==> config.mk <==
export PLATFORM = ihp-sg13g2
export DESIGN_NAME = fetch_unit_flat
export DESIGN_NICKNAME = d
export VERILOG_FILES = /design/src/rtl/fetch_unit_if.sv /design/src/rtl/fetch_unit.sv /design/src/flat_wrapper.sv
export SDC_FILE = /design/constraint.sdc
export NUM_CORES = 1
export LEC_CHECK = 0
export BUFFER_PORTS_ARGS = -buffer_cell sg13g2_buf_2
export CAP_MARGIN = 25
export CORE_ASPECT_RATIO = 1.4
export CORE_MARGIN = 20
export CORE_UTILIZATION = 35
export CTS_BUF_LIST = sg13g2_buf_8 sg13g2_buf_16
export CTS_CLUSTER_SIZE = 8
export DETAILED_ROUTE_END_ITERATION = 10
export PLACE_DENSITY = 0.65
export SYNTH_ARGS = -nofsm -noshare
export SYNTH_HDL_FRONTEND = slang
export SYNTH_SLANG_ARGS = --single-unit
==> constraint.sdc <==
create_clock -name Clk -period 1.6 [get_ports Clk]
set_input_delay 0.48 -clock Clk [delete_from_list [all_inputs] [get_ports Clk]]
set_output_delay 0.48 -clock Clk [all_outputs]
set_load 0.005 [all_outputs]
==> src/rtl/fetch_unit_if.sv <==
// Signal bundle between the fetch unit, its downstream consumer and instruction memory.
// StallCount exists only when FETCH_STALL_COUNT_EN is defined.
interface fetch_unit_if;
  logic        En;
  logic        Flush;
  logic [31:0] BranchTarget;
  logic        IMemReq;
  logic [31:0] IMemAddr;
  logic [31:0] IMemData;
  logic        IMemValid;
  logic [31:0] Instruction;
  logic [31:0] NewPCAddress;
  logic        InstrValid;
`ifdef FETCH_STALL_COUNT_EN
  logic [15:0] StallCount;
`endif

  modport slave (
    input  En, Flush, BranchTarget, IMemData, IMemValid,
    output IMemReq, IMemAddr, Instruction, NewPCAddress, InstrValid
`ifdef FETCH_STALL_COUNT_EN
    , output StallCount
`endif
  );

  modport master (
    output En, Flush, BranchTarget, IMemData, IMemValid,
    input  IMemReq, IMemAddr, Instruction, NewPCAddress, InstrValid
`ifdef FETCH_STALL_COUNT_EN
    , input StallCount
`endif
  );
endinterface

==> src/rtl/fetch_unit.sv <==
// Instruction fetch unit: one outstanding memory request, a one-entry output hold and flush redirect.
// Define FETCH_STALL_COUNT_EN to add the saturating StallCount output.
module fetch_unit #(
  parameter logic [31:0] RESET_VECTOR = 32'h0000_0000
) (
  input  logic        Clk,
  input  logic        Rst_n,
  fetch_unit_if.slave bus
);

  typedef enum logic [1:0] {
    S_IDLE,
    S_WAIT,
    S_HOLD,
    S_DISCARD
  } state_t;

  state_t      state;
  logic [31:0] pc;
  logic [31:0] target;
  logic [31:0] pc_next;

  assign target  = bus.BranchTarget & ~32'd3;
  assign pc_next = pc + 32'd4;

  // A flushed request cannot be cancelled at the memory, so S_DISCARD keeps it alive until its response is swallowed.
  always_ff @(posedge Clk or negedge Rst_n) begin
    if (!Rst_n) begin
      state            <= S_IDLE;
      pc               <= RESET_VECTOR;
      bus.IMemReq      <= 1'b0;
      bus.IMemAddr     <= RESET_VECTOR;
      bus.Instruction  <= 32'd0;
      bus.NewPCAddress <= 32'd0;
      bus.InstrValid   <= 1'b0;
    end else begin
      case (state)
        S_IDLE: begin
          state        <= S_WAIT;
          bus.IMemReq  <= 1'b1;
          bus.IMemAddr <= pc;
        end
        S_WAIT: begin
          if (bus.Flush) begin
            pc             <= target;
            bus.InstrValid <= 1'b0;
            if (bus.IMemValid) begin
              bus.IMemAddr <= target;
            end else begin
              state <= S_DISCARD;
            end
          end else if (bus.IMemValid) begin
            bus.Instruction  <= bus.IMemData;
            bus.NewPCAddress <= pc_next;
            bus.InstrValid   <= 1'b1;
            pc               <= pc_next;
            bus.IMemReq      <= 1'b0;
            state            <= S_HOLD;
          end
        end
        S_HOLD: begin
          if (bus.Flush) begin
            pc             <= target;
            bus.InstrValid <= 1'b0;
            bus.IMemReq    <= 1'b1;
            bus.IMemAddr   <= target;
            state          <= S_WAIT;
          end else if (bus.En) begin
            bus.InstrValid <= 1'b0;
            bus.IMemReq    <= 1'b1;
            bus.IMemAddr   <= pc;
            state          <= S_WAIT;
          end
        end
        S_DISCARD: begin
          if (bus.Flush) begin
            pc             <= target;
            bus.InstrValid <= 1'b0;
          end
          if (bus.IMemValid) begin
            bus.IMemAddr <= bus.Flush ? target : pc;
            state        <= S_WAIT;
          end
        end
        default: begin
          state <= S_IDLE;
        end
      endcase
    end
  end

`ifdef FETCH_STALL_COUNT_EN
  always_ff @(posedge Clk or negedge Rst_n) begin
    if (!Rst_n) begin
      bus.StallCount <= 16'd0;
    end else if (bus.InstrValid && !bus.En && (bus.StallCount != 16'hFFFF)) begin
      bus.StallCount <= bus.StallCount + 16'd1;
    end
  end
`endif

endmodule

==> src/flat_wrapper.sv <==
// flat-port wrapper written by rule: the top's interface ports become plain ports
module fetch_unit_flat 
#(
  parameter logic [31:0] RESET_VECTOR = 32'h0000_0000
)
  (Clk, Rst_n, bus_En, bus_Flush, bus_BranchTarget, bus_IMemData, bus_IMemValid, bus_IMemReq, bus_IMemAddr, bus_Instruction, bus_NewPCAddress, bus_InstrValid);
  fetch_unit_if bus_i ();
  input  logic Clk;
  input  logic Rst_n;
  input wire logic [$bits(bus_i.En)-1:0] bus_En;
  input wire logic [$bits(bus_i.Flush)-1:0] bus_Flush;
  input wire logic [$bits(bus_i.BranchTarget)-1:0] bus_BranchTarget;
  input wire logic [$bits(bus_i.IMemData)-1:0] bus_IMemData;
  input wire logic [$bits(bus_i.IMemValid)-1:0] bus_IMemValid;
  output wire logic [$bits(bus_i.IMemReq)-1:0] bus_IMemReq;
  output wire logic [$bits(bus_i.IMemAddr)-1:0] bus_IMemAddr;
  output wire logic [$bits(bus_i.Instruction)-1:0] bus_Instruction;
  output wire logic [$bits(bus_i.NewPCAddress)-1:0] bus_NewPCAddress;
  output wire logic [$bits(bus_i.InstrValid)-1:0] bus_InstrValid;
  assign bus_i.En = bus_En;
  assign bus_i.Flush = bus_Flush;
  assign bus_i.BranchTarget = bus_BranchTarget;
  assign bus_i.IMemData = bus_IMemData;
  assign bus_i.IMemValid = bus_IMemValid;
  assign bus_IMemReq = bus_i.IMemReq;
  assign bus_IMemAddr = bus_i.IMemAddr;
  assign bus_Instruction = bus_i.Instruction;
  assign bus_NewPCAddress = bus_i.NewPCAddress;
  assign bus_InstrValid = bus_i.InstrValid;
  fetch_unit #(.RESET_VECTOR(RESET_VECTOR)) u_core (.Clk(Clk), .Rst_n(Rst_n), .bus(bus_i));
endmodule
==> results of run 1 <==
-- state kept, by name (all words and copies together), names as in the netlist --
register,count
u_core.bus.IMemAddr,32
u_core.state,2
u_core.bus.NewPCAddress,32
u_core.pc,32
u_core.bus.IMemReq,1
u_core.bus.InstrValid,1
u_core.bus.Instruction,32
-- Yosys cell counts (10+ instances only) --
master / count
buf_2: 28
a21oi_1: 58
mux2_1: 64
nand4_1: 14
nand2b_1: 13
nor2_1: 33
nor2b_1: 21
a221oi_1: 10
xnor2_1: 19
nand3_1: 12
buf_1: 27
and2_1: 15
or2_1: 12
nand2_1: 58
inv_1: 10
nor3_1: 12
a21o_1: 10
dfrbpq_1: 132
o21ai_1: 80
-- timing repair --
item	4_1_cts	5_1_grt
setup buffers	0	1
hold buffers	0	0
endpoints found under the setup margin	0	1
gates resized for setup	0	0
-- layout make-up --
class | instances | share of cell area, %
repair buffers | 287 | 16.29
multi-input cells | 474 | 32.56
flip-flops and latches | 132 | 41.10
clock inverters | 4 | 0.1384
inverters | 10 | 0.3459
clock buffers | 49 | 9.560
-- layer usage --
layer | vias up | track usage (%) | wire length [um]
Metal3 | 137 | 11.31 | 13110
Metal4 | 0 | 0 | 781
Metal1 | 3037 | - | -
Metal2 | 2742 | 20.25 | 16580
Metal5 | - | 0 | 0
-- through the flow --
step           utilization (%)  std cells  area (um2)  hold slack (ns)  worst slack, ns
4_1_cts                  44.86        955       15720           0.2696           0.1131
6_report                 44.90        956       15730           0.2816           0.1730
5_1_grt                  44.90        956       15730           0.2535          0.03981
2_1_floorplan                -        691       12550           0.2651           0.1479
3_3_place_gp             40.50        902       14190           0.2732          0.07779
3_5_place_dp             40.50        902       14190           0.2761          0.05727
-- critical path: cells and delay by family, from the launching register on --
family / cells / cell delay [ns]
buf+inv: 1 / 0.16
flops: 1 / 0.26
simple gates: 4 / 0.75
xor+xnor: 1 / 0.15
-- logic make-up (layout without fill, tap and decap cells) --
| kind of cell | Yosys count | count (layout) |
|---|---|---|
| AND/OR/NAND/NOR | 217 | 217 |
| XOR/XNOR | 28 | 28 |
| flip-flops | 132 | 132 |
| buffers and inverters | 85 | 350 |
| multiplexers | 65 | 65 |
| AO/OA/AOI/OAI | 164 | 164 |
-- power by group --
| part | internal [mW] | switching (mW) |
|---|---|---|
| registers | 5.72 | 0.399 |
| logic | 1.16 | 1.08 |
| clock network | 2.97 | 1.24 |
| total | 9.85 | 2.72 |
-- worst max-delay path by stage --
stage,startpoint,endpoint,slack [ns]
4_1_cts,u_core.pc[12],u_core.bus.NewPCAddress[18],0.11
3_5_place_dp,bus_Flush,u_core.bus.Instruction[23],0.06
5_1_grt,u_core.pc[5],u_core.pc[12],0.04
3_3_place_gp,bus_Flush,u_core.bus.Instruction[10],0.08
6_report,u_core.pc[5],u_core.pc[12],0.17
2_1_floorplan,bus_Flush,u_core.bus.NewPCAddress[12],0.15
==> run metrics, run 1 <==
Yosys top cell by area=dfrbpq_1; clock skew=0.006489 ns; number of global-route vias before repair=about 6000; largest net degree at the start of global routing=17; IO Port Bufs=between 150 and 200; simple-gate portion of the synthesized area=15.51%; max_cap viols=0; Max stage delay cell, worst path=dfrbpq_1; Multi-input gate area=a little over 0.005 mm2; clock root cell=buf_8; RSZ-0062 raised after global routing=false; Synth area leaders=dfrbpq_1, mux2_1, o21ai_1, a21oi_1, nand2_1; fin. max-slew vios=0; CP Class=reg2reg; # setup viols final=0; CP Max Fanout=7; Yosys top cell area share=roughly 52%; total overflow reported by the global router=0; insertion delay to the later sink of the worst-skew pair=about 0.37 ns; Cell Rows=58; xor and xnor area share after synthesis=3.238%; global placement routability congestion=0.4919; wire per inst=31.87 um; Syn Area/Cell=~18 um2; largest family of logic cells by synthesized area=simple AND/OR/NAND/NOR gates; GRT Util Overall=between 7 and 8%; most common cell after layout, fill and taps aside=buf_2; via count=around 6000; DRC=0; DRT Pass-1 Iters=4; ANT nets after route=0; period utilization=approximately nine tenths; commonest cells after routing, fill and taps aside=buf_2, dfrbpq_1, buf_1; Final Critical Period=approximately 1.4 ns; Netlist cell types=33; R2R Path End=u_core.pc[12]; Clock transition at path regs=approximately 0.030 ns; post-synthesis sequential area ratio=around 52%; Min-Delay Endpoint=u_core.bus.NewPCAddress[29]; CP Data Arrival Time=~1.7 ns; worst-margin pin slew=roughly 0.34 ns; Die Y=~260 um; Net count, final=between 1000 and 1500; die width=200.0 um; min-delay src=u_core.bus.NewPCAddress[29]; Fillers=approximately 2100; power per cell area=799.2 mW/mm2; Fin. Hold Viols=0; total CTS buffers=between 40 and 50; core area=about 0.035 mm2; R2R depth=6; status=complete, but fails checks; Post-DP HPWL=24130 um; via/cell ratio=around 6.2; syn_nets=between 700 and 800; fmax=approximately 0.7 GHz; max-fanout violation count=1; Worst EP required=~1.9 ns; crit-path cells=and4_1 -> buf_1 -> nand4_1 -> xor2_1 -> nor2_1 -> or2_1; Routed WL=30470 um; worst min path class=reg2reg; initial antenna violation count=0; r2r startpoint=u_core.pc[5]; initial core utilization=a little over a third; hold path depth=2; Die Area=between 0.05 and 0.06 mm2; setup TNS=0 ns; CTS tree=built; H-tree depth reported by CTS=5; area of the mapped netlist=between 0.01 and 0.015 mm2; DRT iter0 DRCs=approximately 350; ys flop type=dfrbpq_1; #FFs+latches synth=132; number of well taps=0; Seq. cell area=0.006467 mm2; ANT cells=0; compound-cell area share of the yosys netlist=approximately an eighth; Slew HR=between 80% and 90%; IO Pins=about 170; Layout area overhead=25.37%; failing checks=fanout limit; Clock Sinks=approximately 130; slowest stage delay, CP=roughly 0.26 ns; deepest clock path buffer count=3; CP Capture Type=flip-flop; cells after synthesis=691; setup slack, reg-to-reg=0.17 ns; Total Power=12.58 mW; Leak=about 1300 nW; post-synthesis mux area share=a little under a tenth; synth warn=1; share of post-route cells with drive strength above 1=27.30%; worst vdd ir=14.26 mV; crit path launch type=flip-flop; first-pass GRT wire length=44710 um
Power figures use the tool's default switching activity.
==> inputs of run 2 (changes only) <==
--- a/config.mk
+++ b/config.mk
@@ -5,6 +5,7 @@
 export SDC_FILE = /design/constraint.sdc
 export NUM_CORES = 1
 export LEC_CHECK = 0
+export ABC_AREA = 1
 export BUFFER_PORTS_ARGS = -buffer_cell sg13g2_buf_2
 export CAP_MARGIN = 25
 export CORE_ASPECT_RATIO = 1.4
==> run metrics, run 2 <==
status=complete, but fails checks; failing checks=fanout limit, setup timing; DRC=0; max_cap viols=0; cells after synthesis=between 700 and 800; commonest cells after routing, fill and taps aside=buf_2, dfrbpq_1, buf_1; Post-DP HPWL=approximately 22000 um; via/cell ratio=about 6; CP most frequent cell=buf_1; top-count cell post-synth=dfrbpq_1; Clock transition at path regs=0.02 ns; Clock Sinks=132; share of post-route cells with drive strength above 1=between 20% and 30%; first-pass GRT wire length=42430 um; cell family with most CP delay=buffers and inverters; DR WL Metal4=roughly 1100 um; hold path depth=2; CP Max Fanout=3; Final Critical Period=1.678 ns; Yosys top cell area share=between 50% and 60%; WL Metal2=approximately 15000 um; Netlist cell types=27; GRT Util Overall=roughly 7.4%; synth cell count leaders=dfrbpq_1, nand2_1, a21oi_1, nor2_1, mux2_1; Net count, final=1094; Fin. Hold Viols=0; Worst EP required=1.84 ns; Layout area overhead=34.00%; Routed WL=about 28000 um; global placement routability congestion=roughly 0.55; Metal3 wire length=roughly 13000 um; Die Area=slightly above 0.05 mm2; deepest clock path buffer count=3; via count=around 6100; clock root cell=buf_8; area of the mapped netlist=~0.012 mm2; most common cell after layout, fill and taps aside=buf_2; power per cell area=970.5 mW/mm2; largest net degree at the start of global routing=17; initial core utilization=between 30% and 40%; Leak=around 1200 nW; synth warn=1; insertion delay to the later sink of the worst-skew pair=about 0.37 ns; period utilization=104.9%; CP Data Arrival Time=~1.9 ns; CP Class=reg2reg; Yosys top cell by area=dfrbpq_1; Levels on crit path=19; total overflow reported by the global router=0; PnR worst setup slack=-0.07785 ns; Synth area leaders=dfrbpq_1, mux2_1, nand2_1, a21oi_1, nor2_1; DRT Pass-1 Iters=4; post-synthesis sequential area ratio=around 54%; R2R depth=19; number of global-route vias before repair=6143; max-fanout violation count=1; crit path launch type=flip-flop; worst-margin pin slew=0.2884 ns; CTS tree=built; ys flop type=dfrbpq_1; crit-path cells=buf_1 -> buf_1 -> buf_1 -> buf_1 -> buf_1 -> buf_1 -> buf_1 -> buf_1 -> buf_1 -> buf_1 -> buf_1 -> buf_1 -> buf_1 -> buf_1 -> buf_2 -> inv_1 -> o21ai_1 -> a221oi_1 -> a21oi_1; number of well taps=0; #FFs+latches synth=~130; slowest stage delay, CP=0.18 ns; Slew HR=about nine tenths; ANT nets after route=0; Max stage delay cell, worst path=dfrbpq_1; setup TNS=-0.2034 ns; Die Y=approximately 260 um; # setup viols final=5; core area=roughly 0.034 mm2; initial antenna violation count=0; DP Worst Slack=-0.06424 ns; RSZ-0062 raised after global routing=true; ANT cells=0; total CTS buffers=about 50; IO Port Bufs=approximately 160; H-tree depth reported by CTS=5; Buf/Inv on CP=16; IO Pins=approximately 170; syn_nets=roughly 770; fin. max-slew vios=0; DRT iter0 DRCs=~230; die width=slightly below 200 um; Syn Area/Cell=16.98 um2; fmax=a little under 0.6 GHz; clock skew=roughly 0.0087 ns; wire per inst=between 20 and 30 um; cts hold-fix bufs=0; worst min path class=reg2reg; CP Capture Type=flip-flop; worst vdd ir=13.23 mV; Fillers=~1900; Cell Rows=57
[run 2: cell count changes after synthesis, sizes merged, moves of 18 or more]
cell	before	now
a221oi	10	30
a22oi	6	24
buf	75	48
inv	10	50
nand2	58	108
nor2	34	73
o21ai	80	50
[run 2: cell type report]
cell class              instances  area, um2  share of cell area (%)
flip-flops and latches        132       6468                   40.31
multi-input cells             475       4901                   30.54
repair buffers                317       2874                   17.91
clock buffers                  49       1504                   9.375
inverters                      50      275.8                   1.719
clock inverters                 4      21.77                  0.1357
[run 2: cells by family (layout without fill, tap and decap cells)]
family	count (synthesis)	after routing	synth area share, %
compound gates	178	178	15.25
xor+xnor	15	15	1.819
buf+inv	98	420	5.577
flops	132	132	54.01
mux	56	56	8.487
simple gates	226	226	14.85
[run 2: stage by stage]
step	utilization (%)	area (um2)	instances	hold slack (ns)	total power, mW
floorplan	-	11980	705	0.2609	9.311
global placement	42.37	14240	948	0.2772	11.26
detailed placement	42.37	14240	948	0.2819	11.33
CTS	47.16	15850	1008	0.2660	15.59
global route	47.74	16040	1027	0.2606	16.41
finish	47.74	16040	1027	0.2865	15.57
[run 2: worst reg2reg max path, delay by kind of cell, from the launching register on]
kind,cells,stage delay [ns]
AOI/OAI and AO/OA,3,0.33
buffers and inverters,16,1.02
DFF,1,0.18
[run 2: path summary, 6_finish.rpt]
path,from,endpoint,slack [ns]
worst max-delay path,u_core.pc[3],u_core.bus.IMemAddr[3],-0.08
min in group asynchronous,Rst_n,u_core.bus.NewPCAddress[14],0.53
worst max register to register,u_core.pc[3],u_core.bus.IMemAddr[3],-0.08
worst min register to register,u_core.bus.NewPCAddress[1],u_core.bus.NewPCAddress[1],0.29
max in group asynchronous,Rst_n,u_core.bus.NewPCAddress[8],0.72
worst min-delay path,u_core.bus.NewPCAddress[1],u_core.bus.NewPCAddress[1],0.29
[run 2: timing repair]
item / in CTS / in global routing
pin swaps: 5 / 6
resized for setup: 8 / 15
setup buffers: 7 / 20
setup endpoints to repair: 18 / 31
[run 2: where the power goes]
group / switching (mW) / internal [mW]
registers: 0.558 / 6.60
logic: 2.19 / 2.05
clock network: 1.20 / 2.97
total: 3.95 / 11.6
[run 2: layer usage]
metal   up-vias  global-route usage, %  share of wire (%)
Metal5        -                      0                  0
Metal1     3186                      -                  -
Metal2     2759                  18.44                 51
Metal3      164                  11.75                 45
Metal4        0                 0.2307                3.8
==> inputs of run 3 (changes only) <==
--- a/config.mk
+++ b/config.mk
@@ -9,7 +9,7 @@
 export BUFFER_PORTS_ARGS = -buffer_cell sg13g2_buf_2
 export CAP_MARGIN = 25
 export CORE_ASPECT_RATIO = 1.4
-export CORE_MARGIN = 20
+export CORE_MARGIN = 17
 export CORE_UTILIZATION = 35
 export CTS_BUF_LIST = sg13g2_buf_8 sg13g2_buf_16
 export CTS_CLUSTER_SIZE = 8
==> run metrics, run 3 (synthesis results as in run 2) <==
status=complete, but fails checks; failing checks=fanout limit, setup timing; crit-path cells=nand2_2 -> nor3_2 -> nand4_1 -> nor3_2 -> nand4_1 -> buf_4 -> nor3_2 -> buf_1 -> nand3_1 -> nand2_1 -> nand3_1 -> o21ai_1; cts hold-fix bufs=0; Clock Sinks=~130; via/cell ratio=5.928; H-tree depth reported by CTS=5; Max stage delay cell, worst path=dfrbpq_2; CP Capture Type=flip-flop; fin. max-slew vios=0; Slew HR=90.01%; # setup viols final=2; IO Port Bufs=164; total overflow reported by the global router=0; Die Y=about 250 um; Clock transition at path regs=~0.02 ns; PnR worst setup slack=-0.01038 ns; deepest clock path buffer count=3; setup TNS=-0.01367 ns; period utilization=100.6%; min-delay src=u_core.bus.NewPCAddress[1]; CP most frequent cell=nor3_2; global placement routability congestion=between 0.5 and 0.6; power per cell area=roughly 1000 mW/mm2; clock skew=~0.0051 ns; Die Area=between 0.04 and 0.05 mm2; worst min path class=reg2reg; ANT nets after route=0; wire per inst=between 20 and 30 um; Routed WL=27960 um; CTS tree=built; RSZ-0062 raised after global routing=true; Leak=around 1200 nW; die width=~190 um; max-fanout violation count=1; core area=0.03361 mm2; cell family with most CP delay=simple AND/OR/NAND/NOR gates; setup slack, reg-to-reg=-0.01 ns; DRC=0; clock root cell=buf_8; CP Max Fanout=4; DRT Pass-1 Iters=4; largest net degree at the start of global routing=17; Final Critical Period=1.610 ns; most common cell after layout, fill and taps aside=buf_2; CP Data Arrival Time=around 1.9 ns; share of post-route cells with drive strength above 1=27.52%; Post-DP HPWL=around 22000 um; R2R depth=12; crit path launch type=flip-flop; Min Hold Slack=roughly 0.29 ns; Buf/Inv on CP=2; worst-margin pin slew=between 0.2 and 0.3 ns; first-pass GRT wire length=roughly 43000 um; GRT Util Overall=7.753%; Worst EP required=1.84 ns; CP Class=reg2reg; max_cap viols=0; R2R Path End=u_core.bus.NewPCAddress[28]; hold path depth=2; via count=about 5900; Cell Rows=57; initial core utilization=a little over a third; commonest cells after routing, fill and taps aside=buf_2, dfrbpq_1, nand2_1; IO Pins=between 150 and 200; initial antenna violation count=0; DRT iter0 DRCs=around 320; ANT cells=0; number of well taps=0; fmax=between 0.6 and 0.7 GHz; total CTS buffers=49; Min-Delay Endpoint=u_core.bus.NewPCAddress[1]; insertion delay to the later sink of the worst-skew pair=~0.37 ns; Fin. Hold Viols=0; r2r startpoint=u_core.pc[3]; number of global-route vias before repair=6191; Net count, final=1070; Layout area overhead=31.85%; Final Core Density=a little under half; slowest stage delay, CP=approximately 0.19 ns; worst vdd ir=~19 mV
## run 3: layout make-up
type | count | area (um2)
Sequential cell | 132 | 6472
Inverter | 50 | 275.8
Timing Repair Buffer | 293 | 2615
Clock inverter | 4 | 21.77
Multi-Input combinational cell | 475 | 4899
Clock buffer | 49 | 1504
Fill cell | 1996 | 17820
## run 3: stage by stage
step / setup WS, ns / area, um2 / power [mW] / instances
2_1_floorplan: -0.008951 / 11980 / 9.311 / 705
3_3_place_gp: -0.02816 / 14110 / 11.17 / 940
3_5_place_dp: -0.1175 / 14110 / 11.26 / 941
4_1_cts: -0.02604 / 15670 / 15.50 / 996
5_1_grt: -0.1386 / 15790 / 16.28 / 1003
6_report: -0.01038 / 15790 / 15.40 / 1003
## run 3: where the power goes
part / switching [mW] / total [mW] / internal, mW
registers: 0.576 / 7.18 / 6.61
clock network: 1.19 / 4.16 / 2.97
logic: 2.13 / 4.06 / 1.93
total: 3.90 / 15.4 / 11.5
## run 3: timing repair
| item | CTS | global route |
|---|---|---|
| resized for setup | 3 | 17 |
| setup buffers | 2 | 7 |
| gates cloned | 0 | 0 |
| setup endpoints to repair | 6 | 27 |
| endpoints found under the hold margin | 0 | 0 |
| pin swaps | 3 | 9 |
## run 3: metal layers
| layer | GRT usage, % | wire length, um |
|---|---|---|
| Metal5 | 0 | 0 |
| Metal4 | 0.2989 | 1020 |
| Metal3 | 12.42 | 12600 |
| Metal2 | 18.96 | 14340 |
## run 3: worst max-delay path by stage
stage	from	end	cells past startpoint
3_5_place_dp	bus_Flush	u_core.bus.IMemAddr[13]	11
2_1_floorplan	u_core.pc[2]	u_core.pc[30]	13
5_1_grt	u_core.pc[3]	u_core.bus.NewPCAddress[28]	12
6_report	u_core.pc[3]	u_core.bus.NewPCAddress[28]	12
4_1_cts	u_core.pc[3]	u_core.pc[31]	11
3_3_place_gp	bus_Flush	u_core.bus.NewPCAddress[12]	9
## run 3: worst register-to-register path: stages (launching register included)
cell	delay (ns)
dfrbpq_2	0.19
nand2_2	0.07
nor3_2	0.11
nand4_1	0.17
nor3_2	0.17
nand4_1	0.13
buf_4	0.12
nor3_2	0.12
buf_1	0.10
nand3_1	0.07
nand2_1	0.06
nand3_1	0.12
o21ai_1	0.06
